--- config.mk ---
export PLATFORM = ihp-sg13g2
export DESIGN_NAME = alu_muldiv_unit_flat
export DESIGN_NICKNAME = d
export VERILOG_FILES = /design/src/rtl/alu_muldiv_if.sv /design/src/rtl/alu_muldiv_unit.sv /design/src/flat_wrapper.sv
export SDC_FILE = /design/constraint.sdc
export NUM_CORES = 1
export LEC_CHECK = 0
export BUFFER_PORTS_ARGS = -buffer_cell sg13g2_buf_1
export CELL_PAD_IN_SITES_DETAIL_PLACEMENT = 0
export CELL_PAD_IN_SITES_GLOBAL_PLACEMENT = 2
export CORE_MARGIN = 20
export CORE_UTILIZATION = 35
export DETAILED_ROUTE_END_ITERATION = 10
export PLACE_DENSITY = 0.73
export SLEW_MARGIN = 20
export SYNTH_ARGS = -nofsm -noshare
export SYNTH_HDL_FRONTEND = slang
export SYNTH_SLANG_ARGS = --single-unit
--- constraint.sdc ---
create_clock -name clk -period 4.6 [get_ports clk]
set_input_delay 0.69 -clock clk [delete_from_list [all_inputs] [get_ports clk]]
set_output_delay 0.69 -clock clk [all_outputs]
set_load 0.01 [all_outputs]
--- src/rtl/alu_muldiv_if.sv ---
// Request/response bundle between the execute stage and the iterative mul/div unit.
// The requester (master) drives operands, flush and out_ready; the unit (slave) drives the rest.
interface alu_muldiv_if #(
  parameter int W = 32
);
  logic         flush;
  logic         in_valid;
  logic         in_ready;
  logic [2:0]   in_op;
  logic [W-1:0] in_lhs;
  logic [W-1:0] in_rhs;
  logic         out_valid;
  logic         out_ready;
  logic [W-1:0] out_result;
  logic         busy;

  modport master (
    output flush, in_valid, in_op, in_lhs, in_rhs, out_ready,
    input  in_ready, out_valid, out_result, busy
  );

  modport slave (
    input  flush, in_valid, in_op, in_lhs, in_rhs, out_ready,
    output in_ready, out_valid, out_result, busy
  );
endinterface

--- src/rtl/alu_muldiv_unit.sv ---
// Iterative RV32M/RV64M multiply/divide: radix-2 shift-add multiplier and restoring divider
// on operand magnitudes, with sign fix-up after W iterations and early special-case results.
module alu_muldiv_unit #(
  parameter int W     = 32,
  parameter int CNT_W = 6
) (
  input  logic          clk,
  input  logic          rst,
  alu_muldiv_if.slave   bus
);
  typedef enum logic [1:0] {IDLE, CALC, FIX, DONE} state_t;

  state_t         state_reg;
  logic [2:0]     op_reg;
  logic [W-1:0]   a_reg;        // multiplicand, or dividend shifting into quotient
  logic [W-1:0]   b_reg;        // multiplier (shifts right), or divisor
  logic [W-1:0]   rem_reg;
  logic [2*W-1:0] acc_reg;
  logic [CNT_W-1:0] cnt_reg;
  logic           neg_q_reg;    // product/quotient negated at FIX
  logic           neg_r_reg;    // remainder negated at FIX
  logic [W-1:0]   result_reg;
  logic           valid_reg;

  // Accept-time decode
  logic           lhs_signed, rhs_signed, lhs_neg, rhs_neg;
  logic [W-1:0]   lhs_abs, rhs_abs;
  logic           div_zero, div_ovf;
  logic [W-1:0]   special_result;

  assign lhs_signed = (bus.in_op == 3'b001) || (bus.in_op == 3'b010) ||
                      (bus.in_op == 3'b100) || (bus.in_op == 3'b110);
  assign rhs_signed = (bus.in_op == 3'b001) || (bus.in_op == 3'b100) || (bus.in_op == 3'b110);
  assign lhs_neg    = lhs_signed && bus.in_lhs[W-1];
  assign rhs_neg    = rhs_signed && bus.in_rhs[W-1];
  assign lhs_abs    = lhs_neg ? -bus.in_lhs : bus.in_lhs;
  assign rhs_abs    = rhs_neg ? -bus.in_rhs : bus.in_rhs;

  assign div_zero = bus.in_op[2] && (bus.in_rhs == '0);
  assign div_ovf  = bus.in_op[2] && !bus.in_op[0] &&
                    (bus.in_lhs == {1'b1, {(W-1){1'b0}}}) && (bus.in_rhs == '1);

  always_comb begin
    special_result = '0;
    if (div_zero)
      special_result = bus.in_op[1] ? bus.in_lhs : '1;
    else if (div_ovf)
      special_result = bus.in_op[1] ? '0 : bus.in_lhs;
  end

  // One iteration of each datapath
  logic [2*W-1:0] mul_addend, acc_next;
  logic [W:0]     rem_shift, rem_diff;
  logic           quo_bit;

  assign mul_addend = {{W{1'b0}}, a_reg} << cnt_reg;
  assign acc_next   = b_reg[0] ? acc_reg + mul_addend : acc_reg;
  assign rem_shift  = {rem_reg, a_reg[W-1]};
  assign rem_diff   = rem_shift - {1'b0, b_reg};
  assign quo_bit    = !rem_diff[W];

  // Sign fix-up and result selection
  logic [2*W-1:0] prod_fixed;
  logic [W-1:0]   quo_fixed, rem_fixed, fix_result;

  assign prod_fixed = neg_q_reg ? -acc_reg : acc_reg;
  assign quo_fixed  = neg_q_reg ? -a_reg   : a_reg;
  assign rem_fixed  = neg_r_reg ? -rem_reg : rem_reg;

  always_comb begin
    fix_result = '0;
    case (op_reg)
      3'b000:                 fix_result = prod_fixed[W-1:0];
      3'b001, 3'b010, 3'b011: fix_result = prod_fixed[2*W-1:W];
      3'b100, 3'b101:         fix_result = quo_fixed;
      default:                fix_result = rem_fixed;
    endcase
  end

  always_ff @(posedge clk) begin
    if (rst) begin
      state_reg  <= IDLE;
      op_reg     <= '0;
      a_reg      <= '0;
      b_reg      <= '0;
      rem_reg    <= '0;
      acc_reg    <= '0;
      cnt_reg    <= '0;
      neg_q_reg  <= 1'b0;
      neg_r_reg  <= 1'b0;
      result_reg <= '0;
      valid_reg  <= 1'b0;
    end else if (bus.flush) begin
      state_reg <= IDLE;
      valid_reg <= 1'b0;
    end else begin
      case (state_reg)
        IDLE: begin
          if (bus.in_valid) begin
            op_reg    <= bus.in_op;
            a_reg     <= lhs_abs;
            b_reg     <= rhs_abs;
            rem_reg   <= '0;
            acc_reg   <= '0;
            cnt_reg   <= '0;
            neg_q_reg <= lhs_neg ^ rhs_neg;
            neg_r_reg <= lhs_neg;
            if (div_zero || div_ovf) begin
              result_reg <= special_result;
              valid_reg  <= 1'b1;
              state_reg  <= DONE;
            end else begin
              state_reg <= CALC;
            end
          end
        end
        CALC: begin
          if (op_reg[2]) begin
            rem_reg <= quo_bit ? rem_diff[W-1:0] : rem_shift[W-1:0];
            a_reg   <= {a_reg[W-2:0], quo_bit};
          end else begin
            acc_reg <= acc_next;
            b_reg   <= b_reg >> 1;
          end
          cnt_reg <= cnt_reg + 1'b1;
          if (cnt_reg == CNT_W'(W-1))
            state_reg <= FIX;
        end
        FIX: begin
          result_reg <= fix_result;
          valid_reg  <= 1'b1;
          state_reg  <= DONE;
        end
        DONE: begin
          if (bus.out_ready) begin
            valid_reg <= 1'b0;
            state_reg <= IDLE;
          end
        end
        default: state_reg <= IDLE;
      endcase
    end
  end

  assign bus.in_ready   = (state_reg == IDLE);
  assign bus.busy       = (state_reg != IDLE);
  assign bus.out_valid  = valid_reg;
  assign bus.out_result = result_reg;
endmodule

--- src/flat_wrapper.sv ---
// flat-port wrapper written by rule: the top's interface ports become plain ports
module alu_muldiv_unit_flat 
#(
  parameter int W     = 32,
  parameter int CNT_W = 6
)
  (clk, rst, bus_flush, bus_in_valid, bus_in_op, bus_in_lhs, bus_in_rhs, bus_out_ready, bus_in_ready, bus_out_valid, bus_out_result, bus_busy);
  alu_muldiv_if #(.W(W)) bus_i ();
  input  logic clk;
  input  logic rst;
  input wire logic [$bits(bus_i.flush)-1:0] bus_flush;
  input wire logic [$bits(bus_i.in_valid)-1:0] bus_in_valid;
  input wire logic [$bits(bus_i.in_op)-1:0] bus_in_op;
  input wire logic [$bits(bus_i.in_lhs)-1:0] bus_in_lhs;
  input wire logic [$bits(bus_i.in_rhs)-1:0] bus_in_rhs;
  input wire logic [$bits(bus_i.out_ready)-1:0] bus_out_ready;
  output wire logic [$bits(bus_i.in_ready)-1:0] bus_in_ready;
  output wire logic [$bits(bus_i.out_valid)-1:0] bus_out_valid;
  output wire logic [$bits(bus_i.out_result)-1:0] bus_out_result;
  output wire logic [$bits(bus_i.busy)-1:0] bus_busy;
  assign bus_i.flush = bus_flush;
  assign bus_i.in_valid = bus_in_valid;
  assign bus_i.in_op = bus_in_op;
  assign bus_i.in_lhs = bus_in_lhs;
  assign bus_i.in_rhs = bus_in_rhs;
  assign bus_i.out_ready = bus_out_ready;
  assign bus_in_ready = bus_i.in_ready;
  assign bus_out_valid = bus_i.out_valid;
  assign bus_out_result = bus_i.out_result;
  assign bus_busy = bus_i.busy;
  alu_muldiv_unit #(.W(W), .CNT_W(CNT_W)) u_core (.clk(clk), .rst(rst), .bus(bus_i));
endmodule
======== Word level (Yosys, flattened, before mapping) ========
Cells that the tools add are included.
word-level totals
  register bits after elaboration ......... 206
  input bits .............................. 72
  output and inout port bits .............. 35
  word-level logic and storage cells ...... 114
operators by class
  $add $sub $neg .......................... 8
  equal/unequal tests ..................... 22
  shift operators ......................... 1
  multiplexer cells ....................... 38
  bitwise operators ....................... 2
  reduce and logical (&&, ||, !) cells .... 32
operators by type and width
  operator                                              number
  2-to-1 mux 32 bit                                     17
  2-to-1 mux 64 bit                                     4
  one-hot mux 32 bit (2 select lines)                   4
  negation 32 bit                                       4
  one-hot mux 64 bit (2 select lines)                   1
  one-hot mux 32 bit (3 select lines)                   1
  adder 64 bit                                          1
  equality test 32 bit (second input constant)          2
  negation 64 bit                                       1
  left shift 32 x 6 -> 64 bit                           1
  subtractor 33 x 32 -> 33 bit                          1
  logical NOT 32 bit                                    1
  AND reduction 4 bit                                   4
  equality test 3 bit (second input constant)           4
  one-hot mux 6 bit (2 select lines)                    1
  equality test 3 x 2 -> 1 bit (second input constant)  3
  AND reduction 3 bit                                   3
  2-to-1 mux 2 bit                                      4
  != test 2 x 1 -> 1 bit (second input constant)        4
  one-hot mux 2 bit (4 select lines)                    1
  adder 6 x 1 -> 6 bit (second input constant)          1
  equality test 3 x 1 -> 1 bit (second input constant)  2
  equality test 6 x 5 -> 1 bit (second input constant)  1
  logical AND 1 bit                                     6
  other kinds (17)                                      31

======== Logic depth before layout (Yosys ltp) ========
Gate-level depths: netlist of run 1.
  depth after elaboration ................. 9
  gate-level depth with buffers ........... 29
  gate-level depth less buffers ........... 19

======== Worst setup path after synthesis of run 1 ========
No wires, ideal clock.
  kind .................................... input port to flip-flop
  from .................................... input bus_in_rhs[0]
  to ...................................... register u_core.result_reg[22], in the netlist u_core.bus.out_result[22]
  setup time .............................. 0.129 ns
  arrival time ............................ 3.758 ns
  required time ........................... 4.471 ns
  slack ................................... 0.713 ns
  stages on the path ...................... 29
  path buffers ............................ 10
  path through ............................ buf_4 > or4_1 > buf_1 > nor4_1 > nand2b_1 > nor3_2 > nand4_1 > buf_2 > nor4_1 > nand3b_1 > nor4_2 > nand2b_1 > or3_1 > buf_2 > or3_1 > buf_1 > or3_1 > buf_4 > or4_1 > buf_2 > o21ai_1 > nand3b_1 > buf_2 > a21o_1 > buf_4 > buf_8 > a21oi_1 > a21oi_1 > nor3_1
on the way
  longest elaborated chain between the ends .. 7
  elaborated cells on any way between the ends .. 12
  classes of those cells .................. eq/ne (2); mux (5); reduce/logical (5)
ends and longest elaborated chain
  what                                 line                    text
  start: declaration                   flat_wrapper.sv:15      input wire logic [$bits(bus_i.in_rhs)-1:0] bus_in_rhs;
  equality test 32 bit                 alu_muldiv_unit.sv:41   (bus.in_lhs == {1'b1, {(W-1){1'b0}}}) && (bus.in_rhs == '1);
  logical AND 1 bit                    alu_muldiv_unit.sv:41
  2-to-1 mux 32 bit                    alu_muldiv_unit.sv:47   else if (div_ovf)
  2-to-1 mux 32 bit                    alu_muldiv_unit.sv:45   if (div_zero)
  2-to-1 mux 32 bit                    alu_muldiv_unit.sv:108  if (div_zero || div_ovf) begin
  2-to-1 mux 32 bit                    alu_muldiv_unit.sv:99   if (bus.in_valid) begin
  one-hot mux 32 bit (2 select lines)  alu_muldiv_unit.sv:97   case (state_reg)
  end signal: assignment               alu_muldiv_unit.sv:109  result_reg <= special_result;
  end signal: assignment               alu_muldiv_unit.sv:130  result_reg <= fix_result;
  end: declaration                     alu_muldiv_unit.sv:22   logic [W-1:0] result_reg;
Several ways; a longest one is shown, not always the timed one. The select of a mux whose other input is x is not followed.
A chain may end at the register's enable or synchronous reset.

======== Final worst setup path of run 1 ========
  from .................................... register u_core.cnt_reg[2]
  to ...................................... register u_core.acc_reg[63]
on the way
  longest elaborated chain between the ends .. 5
ends and longest elaborated chain
  what                                 line                    text
  start: declaration                   alu_muldiv_unit.sv:19   logic [CNT_W-1:0] cnt_reg;
  start signal: assignment             alu_muldiv_unit.sv:125  cnt_reg <= cnt_reg + 1'b1;
  left shift 32 x 6 -> 64 bit          alu_muldiv_unit.sv:56   assign mul_addend = {{W{1'b0}}, a_reg} << cnt_reg;
  adder 64 bit                         alu_muldiv_unit.sv:57   assign acc_next = b_reg[0] ? acc_reg + mul_addend : acc_reg;
  2-to-1 mux 64 bit                    alu_muldiv_unit.sv:57
  2-to-1 mux 64 bit                    alu_muldiv_unit.sv:118  if (op_reg[2]) begin
  one-hot mux 64 bit (2 select lines)  alu_muldiv_unit.sv:97
  end signal: assignment               alu_muldiv_unit.sv:122  acc_reg <= acc_next;
  end: declaration                     alu_muldiv_unit.sv:18   logic [2*W-1:0] acc_reg;
No other way between the ends. The select of a mux whose other input is x is not followed.

==> results of run 1 <==
## cells by family (layout without fill, tap and decap cells)
logic type	count (synthesis)	count (layout)	synth area share
AND/OR/NAND/NOR	1552	1552	0.292
AO/OA/AOI/OAI	883	883	0.195
buffers and inverters	664	631	0.113
XOR/XNOR	302	302	0.0971
flip-flops	206	206	0.223
multiplexers	138	138	0.0789
other	1	206	0.000161
## metal layers
metal   part of all wire  track usage  vias to the layer above  wire (um)
Metal2              0.48        0.262                    12545      67300
Metal3              0.45        0.180                      959      62700
Metal5            0.0016     0.000340                        -        217
Metal4             0.066      0.00603                       31       9220
Metal1                 -            -                    12995          -
## worst paths after layout
path,endpoint,slack (ps),cells past startpoint
max,u_core.acc_reg[63]$_SDFFE_PP0P_,390,19
min,u_core.bus.out_result[0]$_SDFFE_PP0P_,300,2
min reg2reg,u_core.bus.out_result[0]$_SDFFE_PP0P_,300,2
max reg2reg,u_core.acc_reg[63]$_SDFFE_PP0P_,390,19
## stage by stage
step | setup WS, ps | instance area [um2]
floorplan | 713 | 46600
global placement | 308 | 45700
detailed placement | 242 | 45700
CTS | 499 | 47200
global route | 91.6 | 47200
finish | 387 | 47200
## cells in the final DEF, fill, tap and decap left out, types with 2 or more instances in the layout
cell type / n
a221oi_1: 66
nand3_1: 95
mux4_1: 53
nand4_1: 42
a21o_1: 58
xnor2_1: 222
a22oi_1: 125
inv_2: 2
a21oi_1: 275
xor2_1: 80
nand2b_1: 98
nor4_1: 35
nor2b_1: 63
o21ai_1: 359
nor3_2: 2
nor2_1: 546
and3_1: 18
dfrbpq_1: 206
inv_1: 112
buf_1: 463
or2_1: 38
mux2_1: 85
buf_2: 20
nand2_1: 297
tiehi: 206
nor4_2: 7
nand3b_1: 16
and4_1: 11
buf_16: 33
and2_1: 65
nor3_1: 171
or3_1: 24
or4_1: 21
## power breakdown
group          switching [mW]  internal (mW)
sequential             0.0462           2.48
combinational           0.495          0.279
clock                   0.606           1.04
## critical path, cell delays in order (launching register included)
cell      delay, ps
dfrbpq_1        310
buf_2           240
buf_1           210
buf_1           230
mux4_1          240
mux2_1          210
a221oi_1        430
nand3b_1        200
or4_1           260
nor3_1          230
nor2b_1          80
a21o_1          170
nor3_1          280
nor4_1          120
nor4_1          280
a21oi_1         160
a21oi_1         120
xnor2_1         110
nand4_1         130
nand3_1          60
## area by class of cell
cell class / count / share of cell area
Timing Repair Buffer: 484 / 0.0753
Sequential cell: 206 / 0.214
Clock inverter: 1 / 0.000154
Tie cell: 206 / 0.0317
Inverter: 113 / 0.0131
Clock buffer: 33 / 0.0317
Multi-Input combinational cell: 2875 / 0.634
==> summary.md, run 1 <==
| Metric | Value |
|---|---|
| Via-to-Cell Ratio | 6.77 |
| Starting density of the core | 0.354 |
| Largest net degree at the start of global routing | 9 |
| HP Start | u_core.bus.out_result[0]$_SDFFE_PP0P_ |
| Share of layout cells above drive strength 1 | 0.0174 |
| Area occupied by multi-input gates | 29900 um2 |
| DRT iter0 DRCs | 2000 |
| FMAX | 237 MHz |
| RSZ-0062 raised after global routing | no |
| PD cells | 105 nW/um2 |
| Number of global-route vias before repair | 25.5k |
| # rows | 94 |
| CTS tree | built |
| Synth area leaders | dfrbpq_1, nor2_1, o21ai_1 |
| Post-synth cell types | 37 |
| WS Path Type | reg -> reg |
| I/O pin total | 107 |
| Overall Power | 4.95 mW |
| WL per Instance | 35.6 um |
| Arrival time worst endpoint | 4360 ps |
| I/O Buffers | 106 |
| Synth Area per Inst | 12.1 um2 |
| Crit share post-route | 0.916 |
| Peak supply drop | 4.09 mV |
| Slew margin rel. | 0.653 |
| Cells after Synth | 3746 |
| Post-synth top area share | 0.223 |
| Placer congestion estimate | 0.543 |
| Routed WL | 140000 um |
| Layout fillers | 8627 |
| Via Count | 26.5k |
| Core Util, Final | 0.370 |
| Antenna cells | 0 |
| Worst Path Max Fanout | 8 |
| Number of flip-flops in the largest register | 64 |
| First drt pass iteration count | 6 |
| Maxcap violations | 0 |
| LEAKAGE | 5130 nW |
| CP required | 4740 ps |
| Clock sink total | 206 |
| DP HPWL | 118000 um |
| Die H | 399 um |
| H-tree depth | 2 |
| Register area share after synthesis | 0.223 |
| Gr usage total | 0.110 |
| Hold WS | 299 ps |
| Non-Filler Instances | 3918 |
| Critical Path Sink Type | register |
| Period minus WS final | 4210 ps |
| Reg area | 10100 um2 |
| Max Transition Viols Final | 0 |
| Clk_skew | 25.7 ps |
| Clk slew on worst S/H paths | 30 ps |
| Min-delay worst type | reg -> reg |
| Largest area contributor in the netlist | dfrbpq_1 |
| Die area | 159000 um2 |
| DR DRC count | 0 |
| CTS Hold Bufs | 0 |
| Mapped Area | 45200 um2 |
| CORE AREA | 128000 um2 |
| Grt ovf | 0 |
| Dpl cells | 3884 |
| Crit start category | register |
| N_taps | 0 |
| Nets | 3989 |
| Clk Latency, worst-skew pair | 280 ps |
| Run status | finished, final reports clean |
| Critical path launch point | u_core.cnt_reg[2]$_SDFFE_PP0P_ |
| Most frequent cells after synthesis | nor2_1, buf_1, o21ai_1 |
| Die width | 399 um |
| Synthesis-to-layout area growth | 4.52% |
| Fin Setup TNS | 0 ps |
| Most frequent cell after synthesis | nor2_1 |
| Warnings, synthesis | 1 |
| CTS Buf Count | 31 |
| Final ANT Viol Nets | 0 |
| Worst-Margin Slew | 869 ps |
| Root Driver | buf_16 |
| Final setup fails | 0 |
| R2R Path Start | u_core.cnt_reg[2]$_SDFFE_PP0P_ |
| Initial antenna violation count | 0 |
| # resized after CTS | 0 |
| Max-fanout violation count | 0 |
| Post-synth top flop | dfrbpq_1 |
| CTS Buffer Depth | 3 |
| Final Hold Viols | 0 |
| Global-route wire length before repair | 199000 um |
| Synth Register Bits | 206 |
| # Post-CTS Setup Buffers | 0 |
Note: power is estimated with default switching activity, not from simulation.
==> run 2, diff against run 1 <==
--- a/config.mk
+++ b/config.mk
@@ -9,9 +9,9 @@
 export CELL_PAD_IN_SITES_DETAIL_PLACEMENT = 0
 export CELL_PAD_IN_SITES_GLOBAL_PLACEMENT = 2
 export CORE_MARGIN = 20
-export CORE_UTILIZATION = 35
+export CORE_UTILIZATION = 30
 export DETAILED_ROUTE_END_ITERATION = 10
-export PLACE_DENSITY = 0.73
+export PLACE_DENSITY = 0.64
 export SLEW_MARGIN = 20
 export SYNTH_ARGS = -nofsm -noshare
 export SYNTH_HDL_FRONTEND = slang
==> run 2 against run 1 <==
Setup slack worse by 96 ps. Clock power is 3% higher. Non-clock buffer count is 11 higher.
==> summary.md, run 2 (synthesis gave the netlist of run 1 again) <==
| Metric | Value |
|---|---|
| Crit start category | register |
| Global-route wire length before repair | 207000 um |
| Clk_skew | 15.1 ps |
| CORE AREA | 148000 um2 |
| CP cell instances | or4_1, or4_1, or4_1, nor4_2, nand4_1, nor4_2, and4_1, nand4_1, nor4_2, nand4_1, or4_1, or4_1, nor3_2, nand2b_2, o21ai_1, a221oi_1, nor2_1, o21ai_1, a21oi_1 |
| Number of global-route vias before repair | 25.7k |
| CTS Buffer Depth | 3 |
| Clock sink total | 206 |
| Worst Path Max Fanout | 7 |
| # Post-CTS Setup Buffers | 0 |
| Number of flip-flops in the largest register | 64 |
| I/O pin total | 107 |
| Crit path buffers/inverters | 0 |
| Final Hold Viols | 0 |
| Min-delay worst type | reg -> reg |
| LEAKAGE | 6370 nW |
| Antenna cells | 0 |
| Max Transition Viols Final | 0 |
| Most frequent CP cell | or4_1 |
| Arrival time worst endpoint | 4460 ps |
| Maxcap violations | 0 |
| Commonest cells after routing, fill and taps aside | nor2_1, buf_1, o21ai_1, nand2_1, a21oi_1 |
| Share of layout cells above drive strength 1 | 0.0168 |
| Crit share post-route | 0.937 |
| Starting density of the core | 0.305 |
| DR DRC count | 0 |
| Placer congestion estimate | 0.549 |
| Die H | 428 um |
| Via-to-Cell Ratio | 6.67 |
| Slew margin rel. | 0.646 |
| Run status | finished, final reports clean |
| Nets | 4000 |
| Initial antenna violation count | 0 |
| Critical Path Sink Type | register |
| # resized after CTS | 0 |
| Largest net degree at the start of global routing | 9 |
| Slowest cell on the critical path | or4_1 |
| Peak supply drop | 2.87 mV |
| Clk slew on worst S/H paths | 30 ps |
| CP required | 4750 ps |
| RSZ-0062 raised after global routing | no |
| Synthesis-to-layout area growth | 4.79% |
| Period minus WS final | 4310 ps |
| CTS tree | built |
| Clk Latency, worst-skew pair | 290 ps |
| WL per Instance | 37.3 um |
| DP HPWL | 124000 um |
| Routed WL | 147000 um |
| Root Driver | buf_16 |
| N_taps | 0 |
| Max-fanout violation count | 0 |
| Die area | 183000 um2 |
| First drt pass iteration count | 4 |
| I/O Buffers | 106 |
| Overall Power | 5.01 mW |
| Top cell family by delay on the critical path | simple AND/OR/NAND/NOR gates |
| Worst-Margin Slew | 888 ps |
| Gr usage total | 0.101 |
| PD cells | 106 nW/um2 |
| H-tree depth | 2 |
| FMAX | 232 MHz |
| CTS Hold Bufs | 0 |
| CTS Buf Count | 31 |
| Final setup fails | 0 |
| Fin Setup TNS | 0 ps |
| CP max stage delay | 310 ps |
| Via Count | 26.2k |
| Final ANT Viol Nets | 0 |
| DRT iter0 DRCs | 1512 |
| Commonest non-fill, non-tap cell in the layout | nor2_1 |
| WS Path Type | reg -> reg |
| # rows | 101 |
| Die width | 428 um |
| Grt ovf | 0 |
[run 2: cell types whose count changed in the layout (fill, tap and decap cells not counted)]
cell	previous run	this run
buf_4	1	0
buf_8	0	3
buf_2	20	15
buf_1	463	477
nor3_1	171	170
nor3_2	2	3
[run 2: cell type report]
class	instances	area, um2
Timing Repair Buffer	495	3670
Clock buffer	33	1500
Fill cell	10320	101000
Multi-Input combinational cell	2875	29900
Clock inverter	1	7.26
Tie cell	206	1500
Inverter	113	617
Sequential cell	206	10100
[run 2: final timing paths]
| kind | cells past startpoint | slack (ps) | to | from |
|---|---|---|---|---|
| worst max-delay path | 19 | 290 | u_core.bus.out_result[28]$_SDFFE_PP0P_ | u_core.acc_reg[1]$_SDFFE_PP0P_ |
| worst min-delay path | 2 | 310 | u_core.bus.out_result[0]$_SDFFE_PP0P_ | u_core.bus.out_result[0]$_SDFFE_PP0P_ |
| worst max register to register | 19 | 290 | u_core.bus.out_result[28]$_SDFFE_PP0P_ | u_core.acc_reg[1]$_SDFFE_PP0P_ |
| worst min register to register | 2 | 310 | u_core.bus.out_result[0]$_SDFFE_PP0P_ | u_core.bus.out_result[0]$_SDFFE_PP0P_ |
[run 2: report_power, final]
part | total (mW) | switching [mW] | internal (mW)
Sequential | 2.52 | 0.0448 | 2.48
Clock | 1.70 | 0.645 | 1.04
Combinational | 0.789 | 0.508 | 0.280
[run 2: worst min-delay path, delay by kind of cell (launching register included)]
kind / cells / cell delay (ps)
and+or+nand+nor: 1 / 40
AOI/OAI and AO/OA: 1 / 50
DFF: 1 / 180
[run 2: stage by stage]
stage	hold slack (ps)	area (um2)	util	instances	setup WS, ps
finish	312	47300	0.320	3929	290
global route	340	47300	0.320	3929	3.94
CTS	321	47300	0.320	3929	326
detailed placement	311	45800	0.310	3895	209
global placement	306	45800	0.310	3893	302
floorplan	293	46600	-	3951	713
[run 2: per-layer routing]
metal | track usage | vias to the layer above | share of wire | routed length [um]
Metal5 | 0.000627 | - | 0.0019 | 282
Metal4 | 0.00372 | 8 | 0.046 | 6760
Metal3 | 0.163 | 672 | 0.45 | 65400
Metal2 | 0.244 | 12511 | 0.51 | 74200
Metal1 | - | 13013 | - | -
